[config.mk]
export PLATFORM = ihp-sg13g2
export DESIGN_NAME = motion_sequencer
export DESIGN_NICKNAME = d
export VERILOG_FILES = /design/src/rtl/motion_pkg.sv /design/src/rtl/cmd_fifo.sv /design/src/rtl/motion_sequencer.sv
export SDC_FILE = /design/constraint.sdc
export NUM_CORES = 1
export LEC_CHECK = 0
export CAP_MARGIN = 20
export CELL_PAD_IN_SITES_DETAIL_PLACEMENT = 0
export CELL_PAD_IN_SITES_GLOBAL_PLACEMENT = 2
export CORE_MARGIN = 24
export CORE_UTILIZATION = 48
export CTS_CLUSTER_DIAMETER = 150
export DETAILED_ROUTE_END_ITERATION = 7
export DONT_BUFFER_PORTS = 1
export PLACE_DENSITY_LB_ADDON = 0.1
export SLEW_MARGIN = 30
export SYNTH_ARGS = -nofsm -noshare
export SYNTH_HDL_FRONTEND = slang
export SYNTH_SLANG_ARGS = --single-unit
[constraint.sdc]
create_clock -name clk -period 3.9 [get_ports clk]
set_input_delay 0.39 -clock clk [delete_from_list [all_inputs] [get_ports clk]]
set_output_delay 0.39 -clock clk [all_outputs]
set_load 0.05 [all_outputs]
[src/rtl/motion_pkg.sv]
// Shared definitions for the maze-car motion sequencer.
// Holds the command op encodings, the sequencer FSM state type, the
// steps_left width, and the packed command word stored in the queue.
package motion_pkg;

  localparam int STEP_W = 16;

  localparam logic [2:0] OP_STOP   = 3'd0;
  localparam logic [2:0] OP_FWD    = 3'd1;
  localparam logic [2:0] OP_TURN_L = 3'd2;
  localparam logic [2:0] OP_TURN_R = 3'd3;
  localparam logic [2:0] OP_UTURN  = 3'd4;

  typedef enum logic [1:0] {
    S_IDLE,
    S_LOAD,
    S_RUN,
    S_SETTLE
  } state_t;

  typedef struct packed {
    logic [2:0]        op;
    logic [STEP_W-1:0] steps;
  } cmd_t;

  localparam int CMD_W = $bits(cmd_t);

endpackage

[src/rtl/cmd_fifo.sv]
// Synchronous command FIFO for the motion sequencer.
// Ports:
//   clk, rst   - clock, asynchronous active-high reset (pointers/count only)
//   i_flush    - empties the queue on the next edge; wins over push/pop
//   i_push     - write i_data (ignored when full)
//   i_data     - command word
//   i_pop      - drop the head entry (ignored when empty)
//   o_data     - head entry (valid when !o_empty)
//   o_full     - DEPTH entries held
//   o_empty    - no entries held
module cmd_fifo
  import motion_pkg::*;
#(
  parameter int DEPTH = 4,
  parameter int WIDTH = CMD_W
) (
  input  logic             clk,
  input  logic             rst,
  input  logic             i_flush,
  input  logic             i_push,
  input  logic [WIDTH-1:0] i_data,
  input  logic             i_pop,
  output logic [WIDTH-1:0] o_data,
  output logic             o_full,
  output logic             o_empty
);

  localparam int PTR_W = $clog2(DEPTH);
  localparam int CNT_W = PTR_W + 1;

  logic [WIDTH-1:0] r_mem [DEPTH];
  logic [PTR_W-1:0] r_wr_ptr;
  logic [PTR_W-1:0] r_rd_ptr;
  logic [CNT_W-1:0] r_count;
  logic             w_push;
  logic             w_pop;

  assign o_full  = (r_count == CNT_W'(DEPTH));
  assign o_empty = (r_count == '0);
  assign w_push  = i_push & ~o_full & ~i_flush;
  assign w_pop   = i_pop & ~o_empty & ~i_flush;
  assign o_data  = r_mem[r_rd_ptr];

  // Pointers wrap naturally because DEPTH is a power of two.
  always_ff @(posedge clk or posedge rst) begin
    if (rst) begin
      r_wr_ptr <= '0;
      r_rd_ptr <= '0;
      r_count  <= '0;
    end else if (i_flush) begin
      r_wr_ptr <= '0;
      r_rd_ptr <= '0;
      r_count  <= '0;
    end else begin
      if (w_push) r_wr_ptr <= r_wr_ptr + PTR_W'(1);
      if (w_pop)  r_rd_ptr <= r_rd_ptr + PTR_W'(1);
      r_count <= r_count + CNT_W'(w_push) - CNT_W'(w_pop);
    end
  end

  always_ff @(posedge clk) begin
    if (w_push) r_mem[r_wr_ptr] <= i_data;
  end

endmodule

[src/rtl/motion_sequencer.sv]
// Motion sequencer: runs queued wheel commands (forward, pivot turns,
// U-turn, stop) as step pulses plus wheel directions for stepmotor, with a
// slow/fast/slow speed profile and an idle settle gap after each command.
// Ports:
//   clk, rst          - clock, asynchronous active-high reset
//   cmd_valid/ready   - command handshake (ready = queue not full)
//   cmd_op, cmd_steps - command op and FWD step count
//   abort             - flush queue and halt on the next edge
//   step_pulse        - one-clk pulse per motor step
//   dir_left/right    - 1 = that wheel turns forward
//   busy              - executing or queue non-empty
//   cmd_done          - one-clk pulse when a command and its settle finish
//   steps_left        - remaining steps of the current command
module motion_sequencer
  import motion_pkg::*;
#(
  parameter int FIFO_DEPTH   = 4,
  parameter int DIV_SLOW     = 20000,
  parameter int DIV_FAST     = 8000,
  parameter int RAMP_STEPS   = 16,
  parameter int TURN90_STEPS = 200,
  parameter int SETTLE_CYC   = 50000
) (
  input  logic              clk,
  input  logic              rst,
  input  logic              cmd_valid,
  output logic              cmd_ready,
  input  logic [2:0]        cmd_op,
  input  logic [STEP_W-1:0] cmd_steps,
  input  logic              abort,
  output logic              step_pulse,
  output logic              dir_left,
  output logic              dir_right,
  output logic              busy,
  output logic              cmd_done,
  output logic [STEP_W-1:0] steps_left
);

  if (2 * TURN90_STEPS > 65535) begin : g_bad_turn
    $error("motion_sequencer: 2*TURN90_STEPS does not fit steps_left");
  end
  if (DIV_FAST > DIV_SLOW || DIV_FAST < 2) begin : g_bad_div
    $error("motion_sequencer: need 2 <= DIV_FAST <= DIV_SLOW");
  end
  if (FIFO_DEPTH < 2 || (FIFO_DEPTH & (FIFO_DEPTH - 1)) != 0) begin : g_bad_depth
    $error("motion_sequencer: FIFO_DEPTH must be a power of two >= 2");
  end

  localparam int DIV_W = $clog2(DIV_SLOW + 1);
  localparam int SET_W = $clog2(SETTLE_CYC + 1);

  function automatic logic [STEP_W-1:0] target_steps(input cmd_t c);
    case (c.op)
      OP_FWD:               return c.steps;
      OP_TURN_L, OP_TURN_R: return STEP_W'(TURN90_STEPS);
      OP_UTURN:             return STEP_W'(2 * TURN90_STEPS);
      default:              return '0;
    endcase
  endfunction

  // {left, right}; the U-turn pivots clockwise like TURN_R.
  function automatic logic [1:0] op_dirs(input logic [2:0] op);
    case (op)
      OP_FWD:    return 2'b11;
      OP_TURN_L: return 2'b01;
      OP_TURN_R: return 2'b10;
      OP_UTURN:  return 2'b10;
      default:   return 2'b00;
    endcase
  endfunction

  state_t            r_state;
  cmd_t              r_cmd;
  logic [STEP_W-1:0] r_steps_left;
  logic [STEP_W-1:0] r_issued;
  logic [DIV_W-1:0]  r_div;
  logic [SET_W-1:0]  r_set;
  logic              r_pulse;
  logic              r_done;
  logic              r_dir_l;
  logic              r_dir_r;

  cmd_t              w_head;
  cmd_t              w_push_data;
  logic              w_full;
  logic              w_empty;
  logic              w_pop;
  logic              w_slow;
  logic              w_div_hit;
  logic              w_set_hit;
  logic [STEP_W-1:0] w_target;
  logic [1:0]        w_dirs;

  assign w_push_data = '{op: cmd_op, steps: cmd_steps};

  cmd_fifo #(
    .DEPTH (FIFO_DEPTH),
    .WIDTH (CMD_W)
  ) u_fifo (
    .clk     (clk),
    .rst     (rst),
    .i_flush (abort),
    .i_push  (cmd_valid),
    .i_data  (w_push_data),
    .i_pop   (w_pop),
    .o_data  (w_head),
    .o_full  (w_full),
    .o_empty (w_empty)
  );

  assign cmd_ready  = ~w_full;
  assign busy       = (r_state != S_IDLE) | ~w_empty;
  assign step_pulse = r_pulse;
  assign cmd_done   = r_done;
  assign dir_left   = r_dir_l;
  assign dir_right  = r_dir_r;
  assign steps_left = r_steps_left;

  // Slow while ramping up (first RAMP_STEPS) and ramping down (last RAMP_STEPS).
  assign w_slow    = (r_issued < STEP_W'(RAMP_STEPS)) ||
                     (r_steps_left <= STEP_W'(RAMP_STEPS));
  assign w_div_hit = (r_div == (w_slow ? DIV_W'(DIV_SLOW - 1) : DIV_W'(DIV_FAST - 1)));
  assign w_set_hit = (r_set == SET_W'(SETTLE_CYC - 1));
  assign w_target  = target_steps(r_cmd);
  assign w_dirs    = op_dirs(r_cmd.op);

  // Head is taken from IDLE, or straight from the end of SETTLE.
  assign w_pop = ~abort & ~w_empty &
                 ((r_state == S_IDLE) | ((r_state == S_SETTLE) & w_set_hit));

  always_ff @(posedge clk) begin
    if (w_pop) r_cmd <= w_head;
  end

  always_ff @(posedge clk or posedge rst) begin
    if (rst) begin
      r_state      <= S_IDLE;
      r_steps_left <= '0;
      r_issued     <= '0;
      r_div        <= '0;
      r_set        <= '0;
      r_pulse      <= 1'b0;
      r_done       <= 1'b0;
      r_dir_l      <= 1'b0;
      r_dir_r      <= 1'b0;
    end else if (abort) begin
      r_state      <= S_IDLE;
      r_steps_left <= '0;
      r_issued     <= '0;
      r_div        <= '0;
      r_set        <= '0;
      r_pulse      <= 1'b0;
      r_done       <= 1'b0;
      r_dir_l      <= 1'b0;
      r_dir_r      <= 1'b0;
    end else begin
      r_pulse <= 1'b0;
      r_done  <= 1'b0;
      case (r_state)
        S_IDLE: begin
          if (!w_empty) r_state <= S_LOAD;
        end
        S_LOAD: begin
          r_steps_left       <= w_target;
          {r_dir_l, r_dir_r} <= w_dirs;
          r_issued           <= '0;
          r_div              <= '0;
          r_set              <= '0;
          r_state            <= (w_target == '0) ? S_SETTLE : S_RUN;
        end
        S_RUN: begin
          if (w_div_hit) begin
            r_pulse      <= 1'b1;
            r_steps_left <= r_steps_left - STEP_W'(1);
            r_issued     <= r_issued + STEP_W'(1);
            r_div        <= '0;
            if (r_steps_left == STEP_W'(1)) begin
              r_state <= S_SETTLE;
              r_set   <= '0;
            end
          end else begin
            r_div <= r_div + DIV_W'(1);
          end
        end
        S_SETTLE: begin
          if (w_set_hit) begin
            r_done <= 1'b1;
            if (!w_empty) begin
              r_state <= S_LOAD;
            end else begin
              r_state <= S_IDLE;
              r_dir_l <= 1'b0;
              r_dir_r <= 1'b0;
            end
          end else begin
            r_set <= r_set + SET_W'(1);
          end
        end
        default: r_state <= S_IDLE;
      endcase
    end
  end

endmodule
[ihp-sg13g2_excerpts/config.mk]
# Excerpt of ihp-sg13g2/config.mk
# The design's config.mk overrides what is set with ?=.
export DONT_USE_CELLS += \
sg13g2_lgcp_1 \
sg13g2_sighold \
sg13g2_slgcp_1 \
sg13g2_dfrbp_2
export IO_PLACER_V ?= Metal2
export IO_PLACER_H ?= Metal3
export CORE_MARGIN ?= 17.5
export PLACE_DENSITY ?= 0.65
export MIN_ROUTING_LAYER    ?= Metal2
export MAX_ROUTING_LAYER    ?= Metal5
[ihp-sg13g2_excerpts/tech.lef]
# Excerpt of ihp-sg13g2/lef/sg13g2_tech.lef
LAYER Metal1
  TYPE ROUTING ;
  DIRECTION HORIZONTAL ;
  PITCH 0.42 ;
  WIDTH 0.16 ;
END Metal1
LAYER Metal2
  TYPE ROUTING ;
  DIRECTION VERTICAL ;
  PITCH 0.48 ;
  WIDTH 0.20 ;
END Metal2
LAYER Metal3
  TYPE ROUTING ;
  DIRECTION HORIZONTAL ;
  PITCH 0.42 ;
  WIDTH 0.20 ;
END Metal3
LAYER Metal4
  TYPE ROUTING ;
  DIRECTION VERTICAL ;
  PITCH 0.48 ;
  WIDTH 0.20 ;
END Metal4
LAYER Metal5
  TYPE ROUTING ;
  DIRECTION HORIZONTAL ;
  PITCH 0.42 ;
  WIDTH 0.20 ;
END Metal5
# Excerpt of ihp-sg13g2/lef/sg13g2_stdcell.lef
SITE CoreSite
  CLASS CORE ;
  SIZE 0.48 BY 3.78 ;
END CoreSite
[ihp-sg13g2_excerpts/setRC.tcl]
# Excerpt of ihp-sg13g2/setRC.tcl
# kohm/um and pF/um, for estimates until the routed wires are extracted.
set_layer_rc -layer Metal2 -resistance 2.53519E-03 -capacitance 1.69121E-04
set_layer_rc -layer Metal3 -resistance 1.54329E-03 -capacitance 1.82832E-04
set_layer_rc -layer Metal4 -resistance 6.31424E-04 -capacitance 1.66454E-04
set_layer_rc -layer Metal5 -resistance 6.84051E-04 -capacitance 8.57431E-05
set_wire_rc -signal -resistance 2.07259E-03 -capacitance 1.73072E-04
set_wire_rc -clock -resistance 2.48603E-03 -capacitance 1.44812E-04
[ihp-sg13g2_excerpts/cells.lib]
/* Parts of the Liberty data used for synthesis and timing (excerpt, values as in the source).
   Cells: for some kinds of gate, the type with the most total area after synthesis of run 1. Some
   cells of the worst setup path after synthesis of run 1 are included. Delay tables are given for
   some arcs of that path, cut to the rows and columns near its slews and loads. Where several
   tables fit an arc's edges, the slowest sets its delay; tables that set no delay on this path are
   left out. Other cells, attributes and tables are omitted. */
/* ihp-sg13g2/lib/sg13g2_stdcell_typ_1p20V_25C.lib */
library (sg13g2_stdcell_typ_1p20V_25C) {
  delay_model : table_lookup;
  capacitive_load_unit (1,pf);
  leakage_power_unit : "1pW";
  time_unit : "1ns";
  voltage_unit : "1V";
  nom_temperature : 25;
  nom_voltage : 1.2;
  operating_conditions (sg13g2_stdcell_typ_1p20V_25C) {
    process : 1;
    temperature : 25;
    voltage : 1.2;
  }
  lu_table_template (TIMING_DELAY_7x7ds1) {
    variable_1 : input_net_transition;
    variable_2 : total_output_net_capacitance;
  }
  cell (sg13g2_a21o_1) {
    area : 12.7008;
    pin (X) {
      direction : "output";
      function : "((A1*A2)+B1)";
      timing () {
        related_pin : "A1";
        timing_sense : positive_unate;
        timing_type : combinational;
        when : "!B1";
        cell_rise (TIMING_DELAY_7x7ds1) {
          index_1 ("0.0186, 0.0966");
          index_2 ("0.001, 0.0234");
          values ( \
            "0.0807687, 0.15146", \
            "0.116643, 0.187459" \
          );
        }
      }
    }
    pin (A1) {
      direction : "input";
      capacitance : 0.00271758;
    }
    pin (A2) {
      direction : "input";
      capacitance : 0.00280734;
    }
    pin (B1) {
      direction : "input";
      capacitance : 0.00263163;
    }
  }
  cell (sg13g2_a21oi_1) {
    area : 9.072;
    cell_leakage_power : 114.477;
    pin (Y) {
      direction : "output";
      function : "!((A1*A2)+B1)";
    }
    pin (A1) {
      direction : "input";
      capacitance : 0.00301392;
    }
    pin (A2) {
      direction : "input";
      capacitance : 0.00304949;
    }
    pin (B1) {
      direction : "input";
      capacitance : 0.00287829;
    }
  }
  cell (sg13g2_and4_1) {
    area : 14.5152;
    pin (X) {
      direction : "output";
      function : "(A*B*C*D)";
      timing () {
        related_pin : "C";
        timing_sense : positive_unate;
        timing_type : combinational;
        cell_rise (TIMING_DELAY_7x7ds1) {
          index_1 ("0.0966, 0.174");
          index_2 ("0.001, 0.0234");
          values ( \
            "0.163985, 0.247489", \
            "0.185561, 0.270213" \
          );
        }
      }
    }
    pin (A) {
      direction : "input";
      capacitance : 0.00236977;
    }
    pin (B) {
      direction : "input";
      capacitance : 0.00249579;
    }
    pin (C) {
      direction : "input";
      capacitance : 0.00249119;
    }
    pin (D) {
      direction : "input";
      capacitance : 0.00249915;
    }
  }
  cell (sg13g2_dfrbpq_1) {
    area : 48.9888;
    cell_leakage_power : 510.516;
    pin (Q) {
      direction : "output";
      function : "IQ";
    }
    pin (CLK) {
      direction : "input";
      capacitance : 0.00276968;
    }
    pin (D) {
      direction : "input";
      capacitance : 0.00141962;
    }
    pin (RESET_B) {
      direction : "input";
      capacitance : 0.00508666;
    }
    ff (IQ,IQN) {
      clear : "RESET_B'";
      clocked_on : "CLK";
      next_state : "D";
    }
  }
  cell (sg13g2_mux2_1) {
    area : 18.144;
    cell_leakage_power : 246.339;
    pin (X) {
      direction : "output";
      function : "(!S*A0)+(S*A1)";
      timing () {
        related_pin : "S";
        timing_sense : negative_unate;
        timing_type : combinational;
        when : "(A0 * !A1)";
        cell_fall (TIMING_DELAY_7x7ds1) {
          index_1 ("0.0186, 0.0966, 0.174");
          index_2 ("0.001, 0.0234");
          values ( \
            "0.138607, 0.204684", \
            "0.171992, 0.237997", \
            "0.193266, 0.259153" \
          );
        }
      }
    }
    pin (A0) {
      direction : "input";
      capacitance : 0.00278055;
    }
    pin (A1) {
      direction : "input";
      capacitance : 0.00288461;
    }
    pin (S) {
      direction : "input";
      capacitance : 0.00505031;
    }
  }
  cell (sg13g2_nor4_2) {
    area : 21.7728;
    pin (Y) {
      direction : "output";
      function : "!(A+B+C+D)";
      timing () {
        related_pin : "A";
        timing_sense : negative_unate;
        timing_type : combinational;
        cell_rise (TIMING_DELAY_7x7ds1) {
          index_1 ("0.0966, 0.174, 0.3294");
          index_2 ("0.001, 0.0468");
          values ( \
            "0.13666, 0.41212", \
            "0.153314, 0.431654", \
            "0.175937, 0.465974" \
          );
        }
      }
    }
    pin (A) {
      direction : "input";
      capacitance : 0.00575888;
    }
    pin (B) {
      direction : "input";
      capacitance : 0.00571716;
    }
    pin (C) {
      direction : "input";
      capacitance : 0.00567206;
    }
    pin (D) {
      direction : "input";
      capacitance : 0.00553397;
    }
  }
  cell (sg13g2_o21ai_1) {
    area : 9.072;
    cell_leakage_power : 126.64;
    pin (Y) {
      direction : "output";
      function : "!((A1+A2)*B1)";
    }
    pin (A1) {
      direction : "input";
      capacitance : 0.00337155;
    }
    pin (A2) {
      direction : "input";
      capacitance : 0.0033406;
    }
    pin (B1) {
      direction : "input";
      capacitance : 0.00320963;
    }
  }
}
# After elaboration in Yosys (flattened, before gate mapping)
# Memories as Yosys holds them, arrays and structs flattened. A register that Yosys moved wholly into a read port is not among the register bits.
# Cells that the tools add are included.
[totals]
regBits = 76
latch_bits = 0
ramBits = 76
romBits = 0
inputBits = 23
out_inout_bits = 22
wordCells = 112
memories = 1
[mem_list]
columns = ["name", "words", "width", "rd", "rd_clocked_by_memory_dff", "write_ports", "line", "rtl"]
rows = [
  ["u_fifo.r_mem", 4, 19, 1, 1, 1, "cmd_fifo.sv:31", "logic [WIDTH-1:0] r_mem [DEPTH];"],
]
[op_classes]
n_addsub = 8
multipliers = 0
div = 0
order_cmp = 2
eq_ne = 17
n_shift = 0
n_mux = 44
bitwise_logic = 12
n_reduce_logical = 16
[ops]
columns = ["cell", "n"]
rows = [
  ["$mux W16", 8],
  ["$pmux W16 S3", 2],
  ["$pmux W16 S2", 2],
  ["$mux W15", 3],
  ["$add A16 B1 Y16 const B", 2],
  ["$pmux W15 S2", 1],
  ["$mux W2", 9],
  ["$eq A16 B1 Y1 const B", 1],
  ["$eq A16 B16 Y1 const B", 1],
  ["$le A16 B5 Y1 const B", 1],
  ["$logic_not A16 Y1", 1],
  ["$lt A16 B5 Y1 const B", 1],
  ["$sub A16 B1 Y16 const B", 1],
  ["$add A15 B1 Y15 const B", 1],
  ["$eq A15 B15 Y1", 1],
  ["$ne A3 B3 Y1 const B", 5],
  ["$mux W1", 14],
  ["$pmux W2 S4", 1],
  ["$reduce_and A4 Y1", 2],
  ["$and A1 B1 Y1", 7],
  ["$eq A3 B2 Y1 const B", 2],
  ["$eq A3 B3 Y1 const B", 2],
  ["$pmux W2 S3", 1],
  ["$reduce_bool A2 Y1", 3],
  ["19 further kinds", 27],
]

# Logic depth before layout (Yosys ltp)
# Gate-level depths: netlist of run 1.
[depth]
word_depth = 8
mapped_depth = 11
depth_no_buf = 7

# Cells and area by module
# From an unflattened synthesis of run 1, not the netlist that was laid out.
[hier_totals]
hier_cells = 808
area_unflattened_um2 = 15848.0
[modules_own_cells]
columns = ["module", "instances", "cells_each", "area_per_inst_um2", "seq_area_each_um2"]
rows = [
  ["motion_sequencer", 1, 571, 8969.6, 4311.0],
  ["cmd_fifo", 1, 237, 6878.4, 4066.1],
]

# Worst setup path after synthesis of run 1
# OpenSTA, ideal clock, no wires.
[synth_path]
path_type = "flip-flop to flip-flop"
from = "register r_steps_left[7], in the netlist steps_left[7]"
to = "register r_issued[10]"
setup_time_ns = 0.122
arrival_time_ns = 1.508
t_required_ns = 3.778
setup_slack_ns = 2.271
stages_incl_launch_ff = 11
n_path_buf = 3
period_less_slack_ns = 1.629
path_cell_list = "dfrbpq_1 > nor4_2 > and4_1 > a21o_1 > mux2_1 > buf_8 > a21o_1 > buf_2 > buf_8 > nand4_1 > mux2_1"
[synth_between]
elab_chain_len = 6
[synth_lines]
columns = ["element", "line", "rtl"]
rows = [
  ["start, declared", "motion_sequencer.sv:74", "logic [STEP_W-1:0] r_steps_left;"],
  ["start signal, assigned", "motion_sequencer.sv:164", "r_steps_left <= w_target;"],
  ["start signal, assigned", "motion_sequencer.sv:174", "r_steps_left <= r_steps_left - STEP_W'(1);"],
  ["$le A16 B5 Y1", "motion_sequencer.sv:121", "(r_steps_left <= STEP_W'(RAMP_STEPS));"],
  ["$logic_or A1 B1 Y1", "motion_sequencer.sv:120", "assign w_slow = (r_issued < STEP_W'(RAMP_STEPS)) ||"],
  ["$mux W15", "motion_sequencer.sv:122", "assign w_div_hit = (r_div == (w_slow ? DIV_W'(DIV_SLOW - 1) : DIV_W'(DIV_FAST - 1)));"],
  ["$eq A15 B15 Y1", "motion_sequencer.sv:122", ""],
  ["$ne A3 B3 Y1 (no source line)", "-", ""],
  ["$reduce_and A2 Y1 (no source line)", "-", ""],
  ["end signal, assigned", "motion_sequencer.sv:175", "r_issued <= r_issued + STEP_W'(1);"],
  ["end, declared", "motion_sequencer.sv:75", "logic [STEP_W-1:0] r_issued;"],
]
# No other way between the ends.
# A chain may end at the register's enable or synchronous reset.

# Final worst setup path of run 1
[layout_path]
from = "register u_fifo.r_count[0]"
to = "memory u_fifo.r_mem[0][16] in the netlist's numbering"
[layout_between]
elab_chain_len = 6
[layout_lines]
columns = ["element", "line", "rtl"]
rows = [
  ["start, declared", "cmd_fifo.sv:34", "logic [CNT_W-1:0] r_count;"],
  ["start signal, assigned", "cmd_fifo.sv:57", "r_count <= r_count + CNT_W'(w_push) - CNT_W'(w_pop);"],
  ["$eq A3 B3 Y1", "cmd_fifo.sv:38", "assign o_full = (r_count == CNT_W'(DEPTH));"],
  ["$not A1 Y1", "-", ""],
  ["named net cmd_ready", "motion_sequencer.sv:27", "output logic cmd_ready,"],
  ["$and A1 B1 Y1 (2 in series)", "cmd_fifo.sv:40", "assign w_push = i_push & ~o_full & ~i_flush;"],
  ["$mux W1", "cmd_fifo.sv:62", "if (w_push) r_mem[r_wr_ptr] <= i_data;"],
  ["$mux W1 (implied by the code)", "cmd_fifo.sv:62", ""],
  ["end, declared", "cmd_fifo.sv:31", ""],
]
# The timed path passes the listed nets, and every way through them passes these cells.

# Use of the excerpt's cells after synthesis of run 1
[synth_cells_by_type]
columns = ["cell_type", "n", "area_um2"]
rows = [
  ["dfrbpq_1", 171, 8377.1],
  ["mux2_1", 104, 1887.0],
  ["o21ai_1", 69, 626.0],
  ["a21oi_1", 47, 426.4],
  ["a21o_1", 12, 152.4],
  ["and4_1", 8, 116.1],
  ["nor4_2", 4, 87.1],
  ["types not in the excerpt (28)", 381, 4120.0],
  ["total", 796, 15792.0],
]

# Slew, load and delay along the worst setup path after synthesis of run 1
# OpenSTA, ideal clock, no wires.
[synth_launch]
path_type = "flip-flop to flip-flop"
launch_clock_arrival_ns = 0.0000
[synth_arcs]
columns = ["cell_type", "pins", "edge_in_out", "input_slew_ns", "load_cap_pF", "arc_delay_ns", "out_arrival_ns"]
rows = [
  ["dfrbpq_1", "CLK to Q", "rise to fall", 0.0000, 0.0647, 0.2916, 0.2916],
  ["nor4_2", "A to Y", "fall to rise", 0.2016, 0.0056, 0.1857, 0.4773],
  ["and4_1", "C to X", "rise to rise", 0.1302, 0.0081, 0.2001, 0.6774],
  ["a21o_1", "A1 to X", "rise to rise", 0.0593, 0.0051, 0.1124, 0.7898],
  ["mux2_1", "S to X", "rise to fall", 0.0371, 0.0084, 0.1684, 0.9582],
  ["buf_8", "A to X", "fall to fall", 0.0508, 0.0261, 0.0873, 1.0455],
  ["a21o_1", "A1 to X", "fall to fall", 0.0264, 0.0026, 0.0995, 1.1450],
  ["buf_2", "A to X", "fall to fall", 0.0269, 0.0139, 0.0823, 1.2273],
  ["buf_8", "A to X", "fall to fall", 0.0347, 0.0290, 0.0806, 1.3079],
  ["nand4_1", "B to Y", "fall to rise", 0.0269, 0.0051, 0.0462, 1.3541],
  ["mux2_1", "S to X", "rise to fall", 0.0502, 0.0014, 0.1534, 1.5075],
]
[synth_path_end]
arrival_time_ns = 1.5075
t_required_ns = 3.7783
setup_slack_ns = 2.2708

==> run metrics, run 1 <==
Worst setup EP type=flip-flop; vias post-DR=6195; mux cell area share after synthesis=0.165; Reg power frac=0.537; Post-DRT Antenna Nets=0; final WL=approximately 28000 um; RD Place Congestion=0.471; Clock Power Share=0.294; Root Buffer=buf_8; crit path time final=roughly 2.3 ns; Worst Setup Start Kind=flip-flop; clock latency on the worst-skew pair=about 0.37 ns; fill count=~1700; PwrDens=about 340 nW/um^2; Sw Ratio=0.239; CP required=roughly 4.2 ns; Hold Crit Class=in2reg; CTS Buf Count=49; Die W=229 um; largest family of logic cells by synthesized area=multiplexers; Total GRT Usage=0.0733; post-synthesis cell count=between 700 and 800; HPWL after detailed placement=21300 um; # Taps=0; cell internal pwr=~0.0047 W; xor/xnor share of the synthesized area=0.0110; Synth cell types=35; Compound-Gate Fraction of Synth Area=0.0907; violated checks=max-fanout violations; Clk pin slew, worst setup/hold paths=0.03 ns; synthesized area per cell=about 20 sq um; period utilization=0.600; Core Rows=47; fmax=0.428 GHz; P&R area growth vs syn=12.9%; Max Slew Vio Count=0; Die Y=around 230 um; CTS H-tree depth=5; n_diodes=0; simple-gate share of the synthesized area=0.156; Sink Count=about 170; commonest non-fill, non-tap cells in the layout=171 x dfrbpq_1, 104 x mux2_1, 95 x tiehi, 69 x o21ai_1, 54 x buf_1; core region area=32100 sq um; initial core utilization=0.491; Port Buffers=0; crit-path max FO=8; I/O pin count=45; Layout Utilization=0.554; maximum VDD drop=between 3 and 4 mV; initial antenna violation count=0; Synth Register Bits=between 150 and 200; Synth Cell Area=roughly 16000 sq um; Final setup viols=0; CTS Hold Bufs=0; max cap viols=0; number of max-fanout violations in the final report=1; RSZ-0062 raised after global routing=no; Final Instance Area=around 18000 sq um; Sw Pwr=roughly 0.0015 W; total negative setup slack=0 ns; status=complete, but fails checks; Congestion Overflow GR=0; Clock Path Buffers=3; layout cell share with drive strength beyond 1=0.0595; average wire per standard cell=30.2 um; Setup Buffers After CTS=0; Resize count post-CTS=0; WS Path Type=reg2reg; first-iteration detailed-routing DRC count=roughly 280; Slew headroom=0.589; Worst Skew=0.00547 ns; post-layout net count=approximately 960; global-route wire length before repair=around 45000 um; CTS tree=built; commonest non-fill, non-tap cell in the layout=dfrbpq_1; placed inst area=around 16000 sq um; worst path arrival time=roughly 2.6 ns; P_leak=roughly 1000 nW; largest net degree at the start of global routing=32; synth warn=1; Worst-Margin Slew=1.03 ns; area of the die=around 53000 sq um; Logic pwr share=0.169; sequential fraction of the synthesis area=0.530; dominant synthesized flop cell=dfrbpq_1; vias in the first global route=6475; total iterations of the first detailed-routing run=4; Fin. Hold Viols=0; Vias/cell=6.58; Residual DRC=0
synth_stat cells (2+ instances only):
library cell	instances	area share
dfrbpq_1	171	0.53
mux2_1	104	0.12
o21ai_1	69	0.040
nor2_1	49	0.023
a21oi_1	47	0.027
nand2_1	31	0.014
buf_1	29	0.013
nand2b_1	27	0.016
buf_2	26	0.015
and2_1	25	0.014
nand3_1	23	0.013
inv_1	22	0.0076
mux4_1	19	0.046
nor4_1	19	0.013
or3_1	15	0.012
a22oi_1	13	0.0089
a21o_1	12	0.0097
nand4_1	12	0.0083
nor2b_1	11	0.0063
xnor2_1	11	0.010
nor3_1	10	0.0057
and3_1	8	0.0064
and4_1	8	0.0074
a221oi_1	6	0.0055
buf_8	5	0.0075
nand3b_1	5	0.0040
or2_1	5	0.0029
nor4_2	4	0.0055
buf_4	3	0.0028
or4_1	2	0.0018
stage by stage:
| step | cells | worst slack, ns | total power (W) | hold slack [ns] |
|---|---|---|---|---|
| 3_3_place_gp | 881 | 1.51 | 0.00432 | 0.290 |
| 5_1_grt | 941 | 1.35 | 0.00637 | 0.0721 |
| 2_1_floorplan | 890 | 1.98 | 0.00405 | 0.279 |
| 4_1_cts | 941 | 1.53 | 0.00615 | 0.0849 |
| 3_5_place_dp | 881 | 1.53 | 0.00434 | 0.310 |
| 6_report | 941 | 1.56 | 0.00611 | 0.0812 |
flip-flops by register name (all words and copies together) (netlist names), 2 cells and up:
name             flops
r_state              2
r_issued            16
steps_left          16
u_fifo.r_mem        76
r_div               15
u_fifo.r_wr_ptr      2
r_cmd               19
u_fifo.r_rd_ptr      2
r_set               16
u_fifo.r_count       3
critical path, stage by stage, from the launching register on:
cell and delay (ns):
dfrbpq_1 0.25, nor2b_1 0.07, nand2b_1 0.21, nand2_1 0.25, nor4_1 0.84, buf_1 0.38
mux2_1 0.21
metal layers:
layer | vias up | wire length, um | GRT usage
Metal5 | - | 0 | 0
Metal4 | 0 | 393 | 0
Metal3 | 96 | 12200 | 0.114
Metal2 | 2903 | 15800 | 0.187
Metal1 | 3196 | - | -
area by class of cell:
cell class	count	area, sq um	area share
tie	95	689	0.0387
clock inverter	11	59.9	0.00336
sequential	171	8380	0.470
timing repair buffer	54	392	0.0220
inverter	22	120	0.00672
clock buffer	49	1500	0.0844
multi-input combinational	539	6680	0.375
logic make-up (layout without fill, tap and decap cells):
family | count (synthesis) | after routing
muxes | 123 | 123
buffers and inverters | 85 | 136
and+or+nand+nor | 257 | 257
DFF | 171 | 171
xor gates and xnor gates | 12 | 12
other | 1 | 95
AOI/OAI and AO/OA | 147 | 147
worst paths after layout:
kind	from	to	slack (ns)	cells past startpoint
setup / recovery	u_fifo.r_count[0]	u_fifo.r_mem[0][16]	1.56	6
hold / removal	abort	r_div[4]	0.08	1
setup reg to reg	u_fifo.r_count[0]	u_fifo.r_mem[0][16]	1.56	6
hold reg to reg	u_fifo.r_mem[0][0]	u_fifo.r_mem[0][0]	0.32	1
max in group asynchronous	rst	r_set[14]	2.75	4
min in group asynchronous	rst	r_set[8]	0.35	1
power groups by stage:
stage / Combinational [W] / Clock (W) / Sequential [W]
final: 0.00103 / 0.00180 / 0.00328
after global routing: 0.00114 / 0.00190 / 0.00333
after CTS: 0.00104 / 0.00182 / 0.00329
after detailed placement: 0.00103 / 0 / 0.00331
after global placement: 0.00102 / 0 / 0.00330
after floorplan: 0.000862 / 0 / 0.00318
Power figures use the tool's default switching activity.
==> inputs of run 2 (changes only) <==
--- a/config.mk
+++ b/config.mk
@@ -5,11 +5,12 @@
 export SDC_FILE = /design/constraint.sdc
 export NUM_CORES = 1
 export LEC_CHECK = 0
+export ABC_AREA = 1
 export CAP_MARGIN = 20
 export CELL_PAD_IN_SITES_DETAIL_PLACEMENT = 0
 export CELL_PAD_IN_SITES_GLOBAL_PLACEMENT = 2
 export CORE_MARGIN = 24
-export CORE_UTILIZATION = 48
+export CORE_UTILIZATION = 41
 export CTS_CLUSTER_DIAMETER = 150
 export DETAILED_ROUTE_END_ITERATION = 7
 export DONT_BUFFER_PORTS = 1
==> constraint.sdc (replaced) <==
create_clock -name clk -period 2.31 [get_ports clk]
set_input_delay 0.231 -clock clk [delete_from_list [all_inputs] [get_ports clk]]
set_output_delay 0.231 -clock clk [all_outputs]
set_load 0.05 [all_outputs]
==> run 2 against run 1 <==
Against the previous run:
- the run still ends with max-fanout violations unresolved
- critical path depth increased by 5
- global-route usage is 0.59 points lower
- first-iteration DRC count decreased by 9.6%
- register-to-register slack got worse by 1.3 ns
- final cell count up 33%
- worst hold slack worse by 0.071 ns
- clock skew increased by 0.015 ns
- fmax increased by 16%
- critical path type unchanged
==> run metrics, run 2 <==
status=complete, but fails checks; violated checks=max-fanout violations; Max Slew Vio Count=0 (unchanged); CTS H-tree depth=5 (unchanged); dominant synthesized flop cell=dfrbpq_1; # Taps=0 (unchanged); Worst setup EP type=flip-flop; Worst Skew=0.0206 ns (+0.0151 ns); CP required=2.55 ns (-1.60 ns); number of max-fanout violations in the final report=1 (unchanged); top cells by count, synth=188 x nand2_1, 186 x o21ai_1, 171 x dfrbpq_1; cell taking the most area after synthesis=dfrbpq_1; Root Buffer=buf_8; Post-DRT Antenna Nets=0 (unchanged); largest cells by area after synthesis=dfrbpq_1 54%, o21ai_1 11%, nand2_1 8.7%; max reg flops=76 (unchanged); Sw Pwr=0.00299 W (+100%); Reg power frac=0.521 (-0.016); CP Buf/Inv Count=5 (+4); sequential fraction of the synthesis area=0.535 (+0.00454); count leader, synth=nand2_1; total iterations of the first detailed-routing run=4 (unchanged); Worst-Margin Slew=0.540 ns (-0.491 ns); Synth Cell Area=15700 sq um (-0.85%); most flop-heavy register=u_fifo.r_mem; Clock Path Buffers=3 (unchanged); post-synthesis cell count=1045 (+31%); Crit path max-delay family=simple AND/OR/NAND/NOR gates; post-layout net count=1264 (+32%); initial antenna violation count=0 (unchanged); Clk pin slew, worst setup/hold paths=0.03 ns (about the same); Synth cell types=34 (-2.9%); vias in the first global route=7386 (+14%); worst path arrival time=2.25 ns (-0.34 ns); total negative setup slack=0 ns (unchanged); synth warn=1 (unchanged); crit path time final=2.01 ns (-0.326 ns); Die Y=243 um (+6.1%); Fin. Hold Viols=0 (unchanged); period utilization=0.871 (+0.272); core region area=37700 sq um (+17%); RSZ-0062 raised after global routing=no; Logic pwr share=0.206 (+0.037); commonest non-fill, non-tap cells in the layout=188 x nand2_1, 186 x o21ai_1, 171 x dfrbpq_1, 133 x inv_1, 95 x tiehi; maximum VDD drop=14.6 mV (+380%); P_leak=1280 nW (+28%); biggest regs=u_fifo.r_mem: 76 flops, r_cmd: 19 flops; Residual DRC=0 (unchanged); Congestion Overflow GR=0 (unchanged); hold_ws=0.0103 ns (-0.0709 ns); global-route wire length before repair=46500 um (+3.8%); max cap viols=0 (unchanged); average wire per standard cell=23.4 um (-22%); largest net degree at the start of global routing=18 (-44%); Largest stage delay, worst path=0.33 ns (-0.51 ns); commonest non-fill, non-tap cell in the layout=nand2_1; cell internal pwr=0.00821 W (+76%); Die W=243 um (+6.1%); HPWL after detailed placement=22300 um (+4.6%); Final setup viols=0 (unchanged); Resize count post-CTS=0 (unchanged); Sink Count=171 (unchanged); Total GRT Usage=0.0674 (-0.00590); layout cell share with drive strength beyond 1=0.0688 (+0.00929); I/O pin count=45 (unchanged); Slew headroom=0.785 (+0.196); clock latency on the worst-skew pair=0.39 ns (+0.02 ns); Core Rows=51 (+8.5%); first-iteration detailed-routing DRC count=255 (-9.6%); PwrDens=611 nW/um^2 (+78%); CP max stage cell=nor2_1; synthesized area per cell=15.0 sq um (-24%); Synth Register Bits=171 (unchanged); WS Path Type=reg2reg; n_diodes=0 (unchanged); top cell type's share of synthesized area=0.535 (+0.00454); area of the die=59300 sq um (+13%); Port Buffers=0 (unchanged); CTS Buf Count=49 (unchanged); fmax=0.497 GHz (+16%); most used cell, CP=buf_1; RD Place Congestion=0.459 (-2.7%); final WL=29300 um (+3.1%); initial core utilization=0.416 (-0.0755); Clock Power Share=0.273 (-0.021); crit path cell chain=inv_2 > nor2_2 > buf_1 > inv_1 > nor2_1 > nand2_2 > nand2_2 > buf_1 > buf_1 > nand2_1 > o21ai_1; CTS tree=built; vias post-DR=7063 (+14%); Sw Ratio=0.267 (+0.0280); Hold Crit Class=in2reg; Vias/cell=5.65 (-14%); Setup Buffers After CTS=0 (unchanged); P&R area growth vs syn=17.1%; crit-path max FO=8 (unchanged); Worst Setup Start Kind=flip-flop
-- run 2: changes by cell type after synthesis, moves of 15 or more --
cell and delta:
and2_1 -24, buf_2 -15, inv_1 +100, mux2_1 -87, mux4_1 -19, nand2_1 +157, nand2b_1 -20, nand3_1 +52
nor2_1 +22, nor4_1 -15, o21ai_1 +117, or3_1 -15
-- run 2: through the flow --
step	utilization	setup WS, ns	cell area [sq um]	std cells	total power, W
after CTS	0.483	0.338	18200	1240	0.0113
after global placement	0.440	0.343	16600	1178	0.00819
after floorplan	-	0.550	16300	1139	0.00751
final	0.487	0.297	18300	1250	0.0112
after detailed placement	0.441	0.353	16600	1179	0.00821
after global routing	0.487	0.0777	18300	1250	0.0118
-- run 2: routing by layer --
layer   wire length, um  vias up  global-route usage  part of all wire
Metal3            13400       44               0.114              0.46
Metal2            15500     3132               0.161              0.53
Metal1                -     3887                   -                 -
Metal4              322        0                   0             0.011
Metal5                0        -                   0                 0
-- run 2: kinds of logic (layout without fill, tap and decap cells) --
group | count (synthesis) | after routing | share of synthesized area
buf+inv | 178 | 289 | 0.0714
simple gates | 416 | 416 | 0.218
other cells | 1 | 95 | 0.000464
xor+xnor | 5 | 5 | 0.00464
mux | 17 | 17 | 0.0197
compound gates | 257 | 257 | 0.151
flops | 171 | 171 | 0.535
-- run 2: power by group through the flow --
stage	Sequential, W	Clock [W]	Combinational [W]
2_1_floorplan	0.00585	0	0.00166
6_report	0.00584	0.00305	0.00230
3_3_place_gp	0.00588	0	0.00231
4_1_cts	0.00586	0.00311	0.00233
3_5_place_dp	0.00589	0	0.00231
5_1_grt	0.00593	0.00326	0.00264
-- run 2: final timing paths --
path / start / end / slack, ns / cells after the start
setup / recovery: r_state[1] / steps_left[7] / 0.30 / 11
hold / removal: abort / steps_left[11] / 0.01 / 3
setup reg to reg: r_state[1] / steps_left[7] / 0.30 / 11
hold reg to reg: r_issued[2] / r_issued[2] / 0.28 / 2
max in group asynchronous: rst / r_issued[12] / 1.52 / 4
min in group asynchronous: rst / r_div[11] / 0.09 / 1
-- run 2: timing repair --
action,CTS,global route
hold endpoints to repair,2,31
endpoints found under the setup margin,0,0
hold buffers,1,10
-- run 2: worst reg2reg max path, stage delays in order (launching register included) --
cell      delay [ns]
dfrbpq_1        0.20
inv_2           0.06
nor2_2          0.12
buf_1           0.20
inv_1           0.20
nor2_1          0.33
nand2_2         0.18
nand2_2         0.10
buf_1           0.17
buf_1           0.17
nand2_1         0.08
o21ai_1         0.05
-- run 2: area by class of cell --
type	count	area [sq um]
Fill cell	2296	19300
Sequential cell	171	8380
Multi-Input combinational cell	695	6160
Clock buffer	49	1500
Timing Repair Buffer	102	846
Inverter	127	704
Tie cell	95	689
Clock inverter	11	59.9
==> inputs of run 3 (changes only) <==
--- a/config.mk
+++ b/config.mk
@@ -12,6 +12,7 @@
 export CORE_MARGIN = 24
 export CORE_UTILIZATION = 41
 export CTS_CLUSTER_DIAMETER = 150
+export CTS_CLUSTER_SIZE = 8
 export DETAILED_ROUTE_END_ITERATION = 7
 export DONT_BUFFER_PORTS = 1
 export PLACE_DENSITY_LB_ADDON = 0.1
==> constraint.sdc (replaced) <==
create_clock -name clk -period 2.31 [get_ports clk]
set_input_delay 0.1155 -clock clk [delete_from_list [all_inputs] [get_ports clk]]
set_output_delay 0.1155 -clock clk [all_outputs]
set_load 0.05 [all_outputs]
==> run 3 against run 2 <==
Against the previous run:
- the run still ends with max-fanout violations unresolved
- final area rose by 1.2%
- register-to-register slack barely moved
- worst setup slack improved by 0.0069 ns
- largest power group unchanged
- first-iteration DRC count rose by 3.9%
- largest cell class unchanged
==> run metrics, run 3 (same netlist as run 2, synthesis figures left out) <==
most flop-heavy register=u_fifo.r_mem; final WL=29400 um (+0.43%); placed inst area=16600 sq um (unchanged); Vias/cell=5.63 (-0.42%); P_leak=1270 nW (-0.72%); worst path arrival time=2.24 ns (about the same); flop2flop setup slack=0.30 ns (about the same); CP max stage cell=nor2_1; dpl cells=1179 (unchanged); Worst Setup Start Kind=flip-flop; number of max-fanout violations in the final report=1 (unchanged); Fin. Hold Viols=0 (unchanged); crit path time final=2.01 ns (-0.00686 ns); initial core utilization=0.416 (unchanged); vias in the first global route=7470 (+1.1%); r2r startpoint=r_state[1]; CTS tree=built; n_diodes=0 (unchanged); Final setup viols=0 (unchanged); Worst Skew=0.0229 ns (+0.00229 ns); crit path cell chain=inv_2 > nor2_2 > buf_1 > inv_1 > nor2_1 > nand2_2 > nand2_2 > buf_1 > buf_1 > nand2_1 > o21ai_1; Root Buffer=buf_8; status=complete, but fails checks; commonest non-fill, non-tap cell in the layout=nand2_1; commonest non-fill, non-tap cells in the layout=188 x nand2_1, 186 x o21ai_1, 171 x dfrbpq_1, 133 x inv_1, 95 x tiehi; CTS Buf Count=49 (unchanged); fill count=2281 (-0.65%); Metal4 WL post-DR=520 um (+61%); period utilization=0.868 (-0.00297); initial antenna violation count=0 (unchanged); Crit path max-delay family=simple AND/OR/NAND/NOR gates; Hold Path Origin=abort; Reg-to-Reg End=steps_left[7]; CP Buf/Inv Count=5 (unchanged); R2R cell count=11 (unchanged); total iterations of the first detailed-routing run=4 (unchanged); Total GRT Usage=0.0676 (+0.000212); PwrDens=604 nW/um^2 (-1.1%); Post-DRT Antenna Nets=0 (unchanged); WL Metal3=13400 um (about the same); fmax=0.498 GHz (+0.34%); RD Place Congestion=0.459 (unchanged); CTS H-tree depth=5 (unchanged); Congestion Overflow GR=0 (unchanged); first-iteration detailed-routing DRC count=265 (+3.9%); most used cell, CP=buf_1; worst hold path depth=2 (-1); Slew headroom=0.787 (+0.00208); area of the multi-input gates=6160 sq um (unchanged); biggest regs=u_fifo.r_mem: 76 flops, r_cmd: 19 flops; max cap viols=0 (unchanged); clock latency on the worst-skew pair=0.39 ns (about the same); area of the die=59300 sq um (unchanged); Reg area=8380 sq um (unchanged); vias post-DR=7118 (+0.78%); crit-path max FO=8 (unchanged); Clock Path Buffers=3 (unchanged); Setup Buffers After CTS=0 (unchanged); global-route wire length before repair=46800 um (+0.56%); average wire per standard cell=23.2 um (-0.76%); Hold Crit Class=in2reg; Metal2 WL=15500 um (-0.58%); Largest stage delay, worst path=0.32 ns (about the same); violated checks=max-fanout violations; Die W=243 um (unchanged); Residual DRC=0 (unchanged); Clk pin slew, worst setup/hold paths=0.03 ns (about the same); Port Buffers=0 (unchanged); # Taps=0 (unchanged); Total Power=0.0112 W (+0.14%); largest net degree at the start of global routing=17 (-1); core region area=37700 sq um (unchanged); Layout Cells excl Fill=1265 (+1.2%); layout cell share with drive strength beyond 1=0.0680 (-0.000816); HPWL after detailed placement=22300 um (unchanged); hold_ws=0.215 ns (+0.205 ns); post-layout net count=1279 (+1.2%); P&R area growth vs syn=18.6%; Core Rows=51 (unchanged); maximum VDD drop=12.6 mV (-14%); Worst setup EP type=flip-flop; max reg flops=76 (unchanged); Max Slew Vio Count=0 (unchanged); Worst-Margin Slew=0.535 ns (-0.00522 ns); Sink Count=171 (unchanged); Die Y=243 um (unchanged); WS Path Type=reg2reg; Worst Hold Endpoint=u_fifo.r_rd_ptr[0]; I/O pin count=45 (unchanged); Final Instance Area=18600 sq um (+1.2%); CP required=2.54 ns (about the same); RSZ-0062 raised after global routing=no; total negative setup slack=0 ns (unchanged)
==> run 3: worst register-to-register path, stage by stage, from the launching register on <==
cell      delay [ns]
dfrbpq_1        0.20
inv_2           0.06
nor2_2          0.12
buf_1           0.20
inv_1           0.20
nor2_1          0.32
nand2_2         0.19
nand2_2         0.10
buf_1           0.17
buf_1           0.17
nand2_1         0.08
o21ai_1         0.05
==> run 3: layer usage <==
metal | part of all wire | track usage | vias up
Metal1 | - | - | 3917
Metal2 | 0.53 | 0.161 | 3146
Metal3 | 0.46 | 0.114 | 53
Metal4 | 0.018 | 0 | 2
Metal5 | 0.00071 | 0 | -
==> run 3: what timing repair did <==
action,CTS,global route
gates resized for setup,0,0
endpoints found under the hold margin,100,2
hold buffers,23,1
==> run 3: how the worst max path moves through the flow <==
stage / from / endpoint / slack [ns] / cells past startpoint
final: r_state[1] / steps_left[7] / 0.30 / 11
after floorplan: rst / cmd_done / 0.67 / 1
after detailed placement: r_state[1] / steps_left[7] / 0.35 / 11
after global placement: r_state[1] / steps_left[7] / 0.34 / 11
after CTS: r_state[1] / steps_left[10] / 0.33 / 12
after global routing: r_state[1] / steps_left[7] / 0.08 / 11
==> run 3: through the flow <==
step                worst slack (ns)  utilization
global route                  0.0777        0.493
CTS                            0.333        0.492
floorplan                      0.665            -
finish                         0.304        0.493
global placement               0.343        0.440
detailed placement             0.353        0.441
==> run 3: where the power goes <==
part	switching, W	internal, W
clock network	0.000983	0.00207
logic	0.00150	0.000817
registers	0.000503	0.00534
total	0.00299	0.00822
==> run 3: area by class of cell <==
class | instances | area share
sequential | 171 | 0.451
multi-input combinational | 695 | 0.332
clock buffer | 49 | 0.0810
timing repair buffer | 117 | 0.0578
inverter | 127 | 0.0379
tie | 95 | 0.0371
clock inverter | 11 | 0.00323
